==> config.mk <==
export PLATFORM = ihp-sg13g2
export DESIGN_NAME = noc_inbuf_bank
export DESIGN_NICKNAME = d
export VERILOG_FILES = /design/src/rtl/noc_inbuf_bank.sv
export SDC_FILE = /design/constraint.sdc
export NUM_CORES = 1
export LEC_CHECK = 0
export BUFFER_PORTS_ARGS = -buffer_cell sg13g2_buf_4
export CORE_UTILIZATION = 45
export CTS_CLUSTER_SIZE = 7
export DETAILED_ROUTE_END_ITERATION = 12
export GPL_TIMING_DRIVEN = 0
export PLACE_DENSITY = 0.66
export REMOVE_ABC_BUFFERS = 1
export SLEW_MARGIN = 10
export SYNTH_ARGS = -nofsm -noshare
export SYNTH_HDL_FRONTEND = slang
export SYNTH_SLANG_ARGS = --single-unit
==> constraint.sdc <==
create_clock -name clk -period 1.45 [get_ports clk]
set_input_delay 0 -clock clk [delete_from_list [all_inputs] [get_ports clk]]
set_output_delay 0 -clock clk [all_outputs]
set_load 0.005 [all_outputs]
==> src/rtl/noc_inbuf_bank.sv <==
// Bank of independent per-port FWFT input FIFOs with backpressure mask, occupancy and sticky overflow.
// Optional same-cycle bypass of an empty FIFO is enabled by defining NOC_INBUF_BYPASS_EN.
module noc_inbuf_bank #(
    parameter int NPORTS    = 5,
    parameter int FLIT_W    = 16,
    parameter int DEPTH     = 4,
    parameter int AF_MARGIN = 1,
    localparam int CW       = $clog2(DEPTH) + 1,
    localparam int AW       = $clog2(DEPTH)
) (
    input  logic                     clk,
    input  logic                     rst,
    input  logic [NPORTS-1:0]        valid_i,
    input  logic [NPORTS*FLIT_W-1:0] data_i,
    input  logic [NPORTS-1:0]        pop_req_i,
    output logic [NPORTS*FLIT_W-1:0] q_o,
    output logic [NPORTS-1:0]        q_valid_o,
    output logic [NPORTS-1:0]        mask_o,
    output logic [NPORTS*CW-1:0]     count_o,
    output logic [NPORTS-1:0]        ovf_o
);

    localparam logic [CW-1:0] FULL_CNT = CW'(DEPTH);
    localparam logic [CW-1:0] AF_CNT   = CW'(DEPTH - AF_MARGIN);

    genvar gi;
    generate
        for (gi = 0; gi < NPORTS; gi++) begin : g_port
            logic [AW-1:0]     wptr_q, wptr_d;
            logic [AW-1:0]     rptr_q, rptr_d;
            logic [CW-1:0]     count_q, count_d;
            logic              ovf_q, ovf_d;
            logic [FLIT_W-1:0] mem_q [DEPTH];
            logic [FLIT_W-1:0] din;
            logic              empty, full, pop_ok, push_ok, bypass_take;

            assign din = data_i[gi*FLIT_W +: FLIT_W];

            always_comb begin
                empty   = (count_q == '0);
                full    = (count_q == FULL_CNT);
                pop_ok  = pop_req_i[gi] && !empty;
`ifdef NOC_INBUF_BYPASS_EN
                // Flit handed straight to the allocator never touches the RAM.
                bypass_take = empty && valid_i[gi] && pop_req_i[gi];
`else
                bypass_take = 1'b0;
`endif
                push_ok = valid_i[gi] && (!full || pop_ok) && !bypass_take;
                wptr_d  = wptr_q + AW'(push_ok);
                rptr_d  = rptr_q + AW'(pop_ok);
                case ({push_ok, pop_ok})
                    2'b10:   count_d = count_q + 1'b1;
                    2'b01:   count_d = count_q - 1'b1;
                    default: count_d = count_q;
                endcase
                ovf_d = ovf_q | (valid_i[gi] && full && !pop_ok);
            end

            always_ff @(posedge clk or posedge rst) begin
                if (rst) begin
                    wptr_q  <= '0;
                    rptr_q  <= '0;
                    count_q <= '0;
                    ovf_q   <= 1'b0;
                end else begin
                    wptr_q  <= wptr_d;
                    rptr_q  <= rptr_d;
                    count_q <= count_d;
                    ovf_q   <= ovf_d;
                end
            end

            // Storage is deliberately left out of reset.
            always_ff @(posedge clk) begin
                if (push_ok) begin
                    mem_q[wptr_q] <= din;
                end
            end

`ifdef NOC_INBUF_BYPASS_EN
            assign q_valid_o[gi]               = !empty || valid_i[gi];
            assign q_o[gi*FLIT_W +: FLIT_W]    = empty ? din : mem_q[rptr_q];
`else
            assign q_valid_o[gi]               = !empty;
            assign q_o[gi*FLIT_W +: FLIT_W]    = mem_q[rptr_q];
`endif
            assign mask_o[gi]                  = (count_q >= AF_CNT);
            assign count_o[gi*CW +: CW]        = count_q;
            assign ovf_o[gi]                   = ovf_q;
        end
    endgenerate

endmodule

==> impl_metrics.env, run 1 <==
export IMPL_cpPeakStageDelay_ns=0.29
export IMPL_drcViolationCount=0
export IMPL_cts_htree_levels=3
export IMPL_period_share_pct=93.61
export IMPL_stdcell_count=1733
export IMPL_avgSynthCellArea_um2=29.13
export IMPL_fillCellCount=3182
export IMPL_hp_class="in -> async"
export IMPL_finish_utilization_pct=58.24
export IMPL_antenna_cells=0
export IMPL_cap_violations=0
export IMPL_status="completed"
export IMPL_synth_seq_area_share_pct=57.27
export IMPL_io_pins=202
export IMPL_finalHoldViolations=0
export IMPL_synth_area_leaders="dfrbpq_1 (57%), mux2_1 (19%), mux4_1 (9.9%), buf_16 (3.7%), buf_8 (2.3%)"
export IMPL_ys_warnings_count=1
export IMPL_synth_top_area_share_pct=57.27
export IMPL_dp_hpwl_um=39000
export IMPL_cp_top_family="simple AND/OR/NAND/NOR gates"
export IMPL_min_period_ns=1.357
export IMPL_syn_to_final_growth_pct=26.94
export IMPL_nets=1822
export IMPL_rows=68
export IMPL_post_dp_cell_area_mm2=0.03446
export IMPL_ir_drop_v=0.01887
export IMPL_setup_worst_path_end_class="flip-flop"
export IMPL_initial_core_util_pct=45.88
export IMPL_rsz0062_at_grt="false"
export IMPL_synth_seq_cells=360
export IMPL_die_width_um=296.6
export IMPL_path_buf_inv=1
export IMPL_critPathLaunchType="flip-flop"
export IMPL_cp_required_ns=1.67
export IMPL_dp_cells=1572
export IMPL_fmaxAchievable_mhz=736.7
export IMPL_power_density_mw_per_mm2=1149
export IMPL_grt_pass1_wl_um=81290
export IMPL_fanout_violations=0
export IMPL_grt_start_max_net_pins=9
export IMPL_clock_root_buffer="buf_8"
export IMPL_core_area_mm2=0.06712
export IMPL_cts_path_max_buffers=3
export IMPL_clock_sinks=360
export IMPL_cts_tree="done"
export IMPL_grt_total_usage_pct=7.925
export IMPL_fin_area_mm2=0.03909
export IMPL_wire_per_inst_um=30.75
export IMPL_cp_slowest_cell="buf_1"
export IMPL_critical_path_class="reg -> reg"
export IMPL_ys_flop_type="dfrbpq_1"
export IMPL_dieHeight_um=296.6
export IMPL_vias=9703
export IMPL_cp_max_fo=8
export IMPL_crit_chain="nand2b_2, or3_1, and4_1, buf_1, mux2_1"
export IMPL_clk_latency_ns=0.34
export IMPL_dieArea_mm2=0.08797
export IMPL_crit_arrival_ns=1.58
export IMPL_worstMarginPinSlew_ns=0.3050
export IMPL_maxSlewHeadroom_pct=87.84
export IMPL_dr_pass1_iters=4
export IMPL_routed_wl_um=53290
export IMPL_leakagePower_nw=2111
export IMPL_port_buffers=201
export IMPL_grt_pass1_vias=10928
export IMPL_syn_area_mm2=0.03079
export IMPL_taps=0
export IMPL_syn_inst=1057
export IMPL_setup_viol_count_final=0
export IMPL_ant_nets=0
export IMPL_clkTransAtPathRegs_ns=0.03
export IMPL_drive_gt1_share_pct=19.39
export IMPL_grt_overflow_total=0
export IMPL_routed_via_density=5.599
export IMPL_synth_top_cell_by_area="dfrbpq_1"
export IMPL_final_max_slew_viol_count=0
export IMPL_yosysUniqueCellTypes=28
export IMPL_drt_initial_drc_count=394
export IMPL_clock_skew_ns=0.007505
export IMPL_antenna_found_initial=0
export IMPL_cts_inserted_buffers=61
export IMPL_gp_congestion=0.5196
-- stage by stage --
step	setup slack [ns]	hold WS [ns]	TNS, ns	total power [mW]
after floorplan	-0.1225	0.1147	-9.799	29.85
after global placement	-0.8023	0.2053	-75.52	35.52
after detailed placement	-0.4930	0.2056	-43.64	35.73
after CTS	0.003527	0.1958	0	45.28
after global routing	0.002196	0.1929	0	46.99
final	0.09264	0.2364	0	44.91
-- area by class of cell --
| type | instances | area [um^2] | area share [%] |
|---|---|---|---|
| clock buffers | 65 | 2752 | 7.041 |
| clock inverters | 1 | 10.89 | 0.02785 |
| inverters | 16 | 87.09 | 0.2228 |
| multi-input cells | 585 | 10860 | 27.78 |
| flip-flops and latches | 360 | 17650 | 45.14 |
| tie cells | 320 | 2322 | 5.941 |
| repair buffers | 386 | 5411 | 13.84 |
-- worst reg2reg max path: cells and delay by family, from the launching register on --
family	cells	stage delay, ns
mux	1	0.23
buf+inv	1	0.29
simple gates	3	0.49
flops	1	0.22
-- cell families (layout without fill, tap and decap cells) --
logic type	after synthesis	count (layout)	synth area share [%]
AOI/OAI and AO/OA	40	40	1.326
xor gates and xnor gates	25	25	1.178
buffers and inverters	111	468	7.501
DFF	360	360	57.27
muxes	400	400	28.75
other	1	320	0.02357
and+or+nand+nor	120	120	3.948
-- registers in the layout (all words and copies together), names as in the netlist --
signal	count
g_port.mem_q	320
g_port.count_q	15
g_port.rptr_q	10
g_port.wptr_q	10
g_port.ovf_q	5
-- metal layers --
| metal | vias up | GRT usage [%] | routed length, um |
|---|---|---|---|
| Metal5 | - | 0 | 0 |
| Metal4 | 0 | 0 | 368 |
| Metal3 | 61 | 13.00 | 24310 |
| Metal2 | 4356 | 19.32 | 28610 |
| Metal1 | 5286 | - | - |
-- cell usage in the layout (no fill, tap or decap) --
cell	n
dfrbpq_1	354
mux2_1	320
tiehi	320
buf_4	225
dlygate4sd3_1	90
mux4_1	80
buf_16	56
buf_1	47
o21ai_1	20
nand3_1	20
xnor2_1	20
buf_8	17
inv_1	16
buf_2	16
nor2_1	15
nand2b_1	10
a21oi_1	10
or2_1	10
nor3_1	10
or3_1	10
nand2_1	10
and4_2	10
dfrbpq_2	6
nor2b_1	5
and3_1	5
a221oi_1	5
xor2_1	5
nand2b_2	5
a21o_1	5
nand4_1	5
and4_1	5
inv_4	1
-- worst paths after layout --
kind / slack [ns] / cells after the start / from / to
min in group clk: 0.24 / 3 / data_i[66] / g_port[4].mem_q[2][2]
max: 0.09 / 5 / g_port[3].count_q[0] / g_port[3].mem_q[3][12]
max in group asynchronous: 0.90 / 4 / rst / g_port[2].count_q[0]
min: 0.24 / 3 / rst / g_port[3].ovf_q
min reg2reg: 0.30 / 1 / g_port[3].wptr_q[1] / g_port[3].wptr_q[1]
max reg2reg: 0.09 / 5 / g_port[3].count_q[0] / g_port[3].mem_q[3][12]
-- report_power, final --
group          switching, mW  internal [mW]  total [mW]
clock network           3.03           6.03        9.05
logic                   4.56           9.07        13.6
registers               1.85           20.4        22.2
-- Yosys cell counts (5+ instances only) --
library cell / count
a21oi_1: 10
nand2b_1: 10
a21o_1: 5
buf_1: 20
o21ai_1: 20
nand4_1: 5
mux4_1: 80
nor2b_1: 5
buf_8: 30
buf_16: 25
xnor2_1: 20
a221oi_1: 5
buf_4: 10
nor2_1: 15
and4_1: 15
nand2b_2: 5
nor3_1: 10
nand2_1: 10
dfrbpq_1: 360
xor2_1: 5
buf_2: 10
or3_1: 10
inv_1: 16
mux2_1: 320
and3_1: 5
nand3_1: 20
or2_1: 10
-- repair_timing --
item | in CTS | in global routing
hold endpoints to repair | 355 | 0
resized for setup | 76 | 27
setup buffers | 4 | 2
hold buffers | 90 | 0
pin swaps | 6 | 2
setup endpoints to repair | 236 | 187
Power figures use the tool's default switching activity.
==> run 2, diff against run 1 <==
--- a/config.mk
+++ b/config.mk
@@ -6,11 +6,13 @@
 export NUM_CORES = 1
 export LEC_CHECK = 0
 export BUFFER_PORTS_ARGS = -buffer_cell sg13g2_buf_4
+export CELL_PAD_IN_SITES_DETAIL_PLACEMENT = 0
+export CELL_PAD_IN_SITES_GLOBAL_PLACEMENT = 1
 export CORE_UTILIZATION = 45
 export CTS_CLUSTER_SIZE = 7
 export DETAILED_ROUTE_END_ITERATION = 12
 export GPL_TIMING_DRIVEN = 0
-export PLACE_DENSITY = 0.66
+export PLACE_DENSITY_LB_ADDON = 0.1
 export REMOVE_ABC_BUFFERS = 1
 export SLEW_MARGIN = 10
 export SYNTH_ARGS = -nofsm -noshare
==> run 2 against run 1 <==
Critical path depth fell by 1. Die area is the same. Sequential share of layout area down 0.050 points. Flip-flop and latch count stayed put. Largest power group unchanged.
==> impl_metrics.env, run 2 (synthesis results as in run 1) <==
export IMPL_rows=68
export IMPL_power_frac_comb_pct=30.3
export IMPL_taps=0
export IMPL_switchingPower_mw=9.499
export IMPL_cp_max_fo=8
export IMPL_nets=1828
export IMPL_r2r_start="g_port[2].count_q[0]"
export IMPL_finalHoldViolations=0
export IMPL_setup_viol_count_final=0
export IMPL_cts_path_max_buffers=3
export IMPL_cp_top_family="buffers and inverters"
export IMPL_gp_congestion=0.5209
export IMPL_pwr_share_clk_pct=20.2
export IMPL_fanout_violations=0
export IMPL_io_pins=202
export IMPL_fillCellCount=3230
export IMPL_drt_initial_drc_count=332
export IMPL_drcViolationCount=0
export IMPL_rsz0062_at_grt="true"
export IMPL_antenna_found_initial=0
export IMPL_hp_class="in -> async"
export IMPL_fmaxAchievable_mhz=734.8
export IMPL_tns_ns=0
export IMPL_worstMarginPinSlew_ns=0.3074
export IMPL_final_max_slew_viol_count=0
export IMPL_clock_sinks=360
export IMPL_clock_skew_ns=0.01011
export IMPL_ant_nets=0
export IMPL_fin_area_mm2=0.03913
export IMPL_dieArea_mm2=0.08797
export IMPL_min_period_ns=1.361
export IMPL_drive_gt1_share_pct=19.38
export IMPL_die_width_um=296.6
export IMPL_post_dp_cell_area_mm2=0.03446
export IMPL_setup_worst_path_end_class="primary output"
export IMPL_dieHeight_um=296.6
export IMPL_grt_overflow_total=0
export IMPL_dp_hpwl_um=39100
export IMPL_routed_wl_um=53100
export IMPL_dr_pass1_iters=4
export IMPL_leakagePower_nw=2094
export IMPL_clock_root_buffer="buf_8"
export IMPL_cts_inserted_buffers=61
export IMPL_largest_register="g_port.mem_q"
export IMPL_sw_frac_of_total_pct=21.12
export IMPL_top_regs="g_port.mem_q (320), g_port.count_q (15)"
export IMPL_rr_endpoint="g_port[2].mem_q[1][3]"
export IMPL_internal_power_mw=35.47
export IMPL_r2r_cells=6
export IMPL_cp_required_ns=1.45
export IMPL_cts_htree_levels=3
export IMPL_port_buffers=201
export IMPL_period_share_pct=93.85
export IMPL_routed_via_density=5.589
export IMPL_syn_to_final_growth_pct=27.08
export IMPL_final_common_cell="dfrbpq_1"
export IMPL_clk_latency_ns=0.35
export IMPL_crit_arrival_ns=1.36
export IMPL_setup_ws_ns=0.08916
export IMPL_crit_chain="buf_1, buf_2, mux4_1, buf_4"
export IMPL_stdcell_count=1739
export IMPL_grt_total_usage_pct=7.862
export IMPL_ir_drop_v=0.01233
export IMPL_initial_core_util_pct=45.88
export IMPL_antenna_cells=0
export IMPL_largest_reg_flops=320
export IMPL_cts_tree="done"
export IMPL_status="completed"
export IMPL_dp_cells=1572
export IMPL_cpPeakStageDelay_ns=0.31
export IMPL_p_seq_share_pct=49.5
export IMPL_core_area_mm2=0.06712
export IMPL_power_density_mw_per_mm2=1149
export IMPL_vias=9719
export IMPL_grt_pass1_wl_um=80280
export IMPL_finish_utilization_pct=58.30
export IMPL_critPathLaunchType="flip-flop"
export IMPL_path_buf_inv=3
export IMPL_maxSlewHeadroom_pct=87.74
export IMPL_cap_violations=0
export IMPL_pre_cts_slack_ns=-0.4667
export IMPL_clkTransAtPathRegs_ns=0.03
export IMPL_critical_path_class="reg -> out"
export IMPL_grt_start_max_net_pins=9
export IMPL_wire_per_inst_um=30.54
export IMPL_cp_slowest_cell="mux4_1"
export IMPL_grt_pass1_vias=10869
export IMPL_r2r_slack_ns=0.09
export IMPL_final_cell_mix="dfrbpq_1 (354), mux2_1 (320), tiehi (320)"
-- run 2: cell count changes in the layout (fill, tap and decap cells not counted), sizes merged --
cell  delta
buf      +6
-- run 2: area by class of cell --
class	count	area, um^2	area share [%]
flip-flops and latches	360	17650	45.09
clock inverters	1	10.89	0.02782
inverters	16	87.09	0.2226
multi-input cells	585	10860	27.74
clock buffers	65	2752	7.034
tie cells	320	2322	5.935
repair buffers	392	5458	13.95
-- run 2: worst max path at each step --
stage	start	to	slack [ns]	cells after the start
5_1_grt	g_port[1].rptr_q[0]	q_o[25]	-0.02	4
4_1_cts	g_port[4].count_q[1]	g_port[4].mem_q[1][4]	0.003	7
3_3_place_gp	g_port[4].count_q[0]	g_port[4].mem_q[0][4]	-0.88	4
3_5_place_dp	g_port[3].count_q[1]	g_port[3].mem_q[1][13]	-0.47	7
6_report	g_port[1].rptr_q[0]	q_o[16]	0.09	4
2_1_floorplan	g_port[0].count_q[0]	g_port[0].mem_q[0][0]	-0.12	4
-- run 2: worst register-to-register path: stages, from the launching register on --
cell	delay, ns
dfrbpq_2	0.22
nand2b_2	0.12
or3_1	0.15
and4_2	0.24
buf_4	0.16
buf_4	0.17
mux2_1	0.18
-- run 2: per-layer routing --
layer	global-route usage [%]	wire length, um	vias up
Metal5	0	0	-
Metal3	13.38	24930	50
Metal4	0	474	0
Metal2	18.54	27710	4382
Metal1	-	-	5287
-- run 2: power by group through the flow --
stage               registers, mW  logic (mW)  clock network, mW
floorplan                    22.3        7.58                  0
global placement             23.2        12.4                  0
detailed placement           22.4        13.4                  0
CTS                          22.3        13.9               9.19
global route                 22.7        14.8               9.54
finish                       22.3        13.6               9.07
-- run 2: timing repair --
| action | 4_1_cts | 5_1_grt |
|---|---|---|
| setup endpoints to repair | 259 | 149 |
| setup buffers | 5 | 8 |
| gates resized for setup | 88 | 15 |
| hold endpoints to repair | 358 | 0 |
| pin swaps | 6 | 6 |
| hold buffers | 90 | 0 |
-- run 2: metrics by stage --
step / hold slack, ns / total power [mW]
after floorplan: 0.1147 / 29.85
final: 0.04203 / 44.97
after global placement: 0.2059 / 35.64
after global routing: 0.01971 / 47.00
after CTS: 0.01906 / 45.39
after detailed placement: 0.2071 / 35.80
==> run 3, diff against run 2 <==
--- a/config.mk
+++ b/config.mk
@@ -5,12 +5,12 @@
 export SDC_FILE = /design/constraint.sdc
 export NUM_CORES = 1
 export LEC_CHECK = 0
-export BUFFER_PORTS_ARGS = -buffer_cell sg13g2_buf_4
 export CELL_PAD_IN_SITES_DETAIL_PLACEMENT = 0
 export CELL_PAD_IN_SITES_GLOBAL_PLACEMENT = 1
 export CORE_UTILIZATION = 45
 export CTS_CLUSTER_SIZE = 7
 export DETAILED_ROUTE_END_ITERATION = 12
+export DONT_BUFFER_PORTS = 1
 export GPL_TIMING_DRIVEN = 0
 export PLACE_DENSITY_LB_ADDON = 0.1
 export REMOVE_ABC_BUFFERS = 1
==> constraint.sdc (replaced) <==
create_clock -name clk -period 1.6 [get_ports clk]
set_input_delay 0 -clock clk [delete_from_list [all_inputs] [get_ports clk]]
set_output_delay 0 -clock clk [all_outputs]
set_load 0.005 [all_outputs]
==> run 3 against run 2 <==
Final cell count decreased by 12%. Clock-buffer cell count unchanged. Flip-flop and latch count unchanged. Die area unchanged. Critical endpoint is now g_port[4].mem_q[2][5].
==> impl_metrics.env, run 3 (synthesis results as in run 1) <==
export IMPL_cts_inserted_buffers=61
export IMPL_clock_root_buffer="buf_8"
export IMPL_status="completed"
export IMPL_port_buffers=0
export IMPL_finish_utilization_pct=53.78
export IMPL_core_area_mm2=0.06712
export IMPL_holdWs_ns=0.05669
export IMPL_min_period_ns=1.536
export IMPL_antenna_cells=0
export IMPL_dp_hpwl_um=37670
export IMPL_drcViolationCount=0
export IMPL_clock_sinks=360
export IMPL_setup_viol_count_final=0
export IMPL_leakagePower_nw=2226
export IMPL_maxSlewHeadroom_pct=84.62
export IMPL_tns_ns=0
export IMPL_dieArea_mm2=0.08797
export IMPL_final_common_cell="dfrbpq_1"
export IMPL_wire_per_inst_um=34.23
export IMPL_setup_worst_path_end_class="flip-flop"
export IMPL_critical_path_class="reg -> reg"
export IMPL_critPathLaunchType="flip-flop"
export IMPL_gp_congestion=0.5142
export IMPL_grt_total_usage_pct=7.769
export IMPL_ant_nets=0
export IMPL_rows=68
export IMPL_rsz0062_at_grt="false"
export IMPL_hp_class="in -> reg"
export IMPL_crit_chain="buf_1, buf_2, or3_1, and4_1, buf_4, buf_4, mux2_1"
export IMPL_die_width_um=296.6
export IMPL_top_regs="g_port.mem_q (320), g_port.count_q (15)"
export IMPL_antenna_found_initial=0
export IMPL_clock_skew_ns=0.01120
export IMPL_cpPeakStageDelay_ns=0.25
export IMPL_routed_wl_um=52470
export IMPL_clkTransAtPathRegs_ns=0.03
export IMPL_worstMarginPinSlew_ns=0.3857
export IMPL_min_path_cells=4
export IMPL_cp_required_ns=1.83
export IMPL_cap_violations=0
export IMPL_crit_arrival_ns=1.76
export IMPL_vias=9078
export IMPL_stdcell_count=1533
export IMPL_clk_latency_ns=0.35
export IMPL_cts_htree_levels=3
export IMPL_grt_overflow_total=0
export IMPL_final_cell_mix="dfrbpq_1 (360), mux2_1 (320), tiehi (320)"
export IMPL_period_share_pct=96.03
export IMPL_cp_slowest_cell="and4_1"
export IMPL_taps=0
export IMPL_nets=1622
export IMPL_grt_pass1_vias=10185
export IMPL_ir_drop_v=0.01359
export IMPL_fanout_violations=0
export IMPL_largest_register="g_port.mem_q"
export IMPL_cts_path_max_buffers=3
export IMPL_drive_gt1_share_pct=7.697
export IMPL_cts_tree="done"
export IMPL_largest_reg_flops=320
export IMPL_initial_core_util_pct=45.88
export IMPL_crit_path_frequent_cell="buf_4"
export IMPL_drt_initial_drc_count=400
export IMPL_grt_start_max_net_pins=13
export IMPL_r2r_cells=7
export IMPL_routed_via_density=5.922
export IMPL_finalHoldViolations=0
export IMPL_dp_cells=1361
export IMPL_syn_to_final_growth_pct=17.22
export IMPL_power_density_mw_per_mm2=1053
export IMPL_grt_pass1_wl_um=78080
export IMPL_dieHeight_um=296.6
export IMPL_dr_pass1_iters=4
export IMPL_cp_max_fo=8
export IMPL_fmaxAchievable_mhz=650.8
export IMPL_final_max_slew_viol_count=0
export IMPL_io_pins=202
-- run 3: cell count changes in the layout (fill, tap and decap cells not counted), sizes merged --
cell         delta
buf           -210
dlygate4sd3     +4
-- run 3: layout make-up --
class	count	area, um^2
clock inverters	1	10.89
fillers	3380	31020
multi-input cells	585	10850
repair buffers	186	2437
flip-flops and latches	360	17640
inverters	16	87.09
tie cells	320	2322
clock buffers	65	2752
-- run 3: where the power goes --
| part | total (mW) | internal [mW] | switching (mW) |
|---|---|---|---|
| combinational | 9.61 | 5.94 | 3.68 |
| clock | 8.23 | 5.46 | 2.76 |
| sequential | 20.2 | 18.4 | 1.74 |
| total | 38.0 | 29.8 | 8.18 |
-- run 3: timing repair --
item | CTS | global route
gates resized for setup | 52 | 21
endpoints found under the hold margin | 362 | 0
pin swaps | 5 | 6
setup buffers | 5 | 1
setup endpoints to repair | 175 | 136
hold buffers | 94 | 0
-- run 3: stage by stage --
step	power, mW	cell area (um^2)	setup slack (ns)
finish	38.02	36100	0.06354
global route	39.79	36100	0.0006581
CTS	38.39	35960	0.0003773
detailed placement	29.74	31470	-0.4057
global placement	29.61	30890	-0.7766
floorplan	27.05	30890	0.02752
-- run 3: critical path, delay by kind of cell (launching register included) --
kind | cells | cell delay (ns)
buffers and inverters | 4 | 0.67
multiplexers | 1 | 0.18
AND/OR/NAND/NOR | 2 | 0.41
flip-flops | 1 | 0.17
-- run 3: worst paths after layout --
| check | to | slack [ns] | from |
|---|---|---|---|
| max | g_port[4].mem_q[2][5] | 0.06 | g_port[4].count_q[1] |
| max in group asynchronous | g_port[0].rptr_q[0] | 0.62 | rst |
| min reg2reg | g_port[1].wptr_q[1] | 0.30 | g_port[1].wptr_q[1] |
| max reg2reg | g_port[4].mem_q[2][5] | 0.06 | g_port[4].count_q[1] |
| min | g_port[2].wptr_q[1] | 0.06 | pop_req_i[2] |
| min in group asynchronous | g_port[2].rptr_q[1] | 0.36 | rst |
-- run 3: layer usage --
layer   vias up  routed length (um)  GRT usage, %
Metal5        -                   0             0
Metal4        0                 495       0.04364
Metal3       59               25450         13.61
Metal2     4151               26530         17.79
Metal1     4868                   -             -
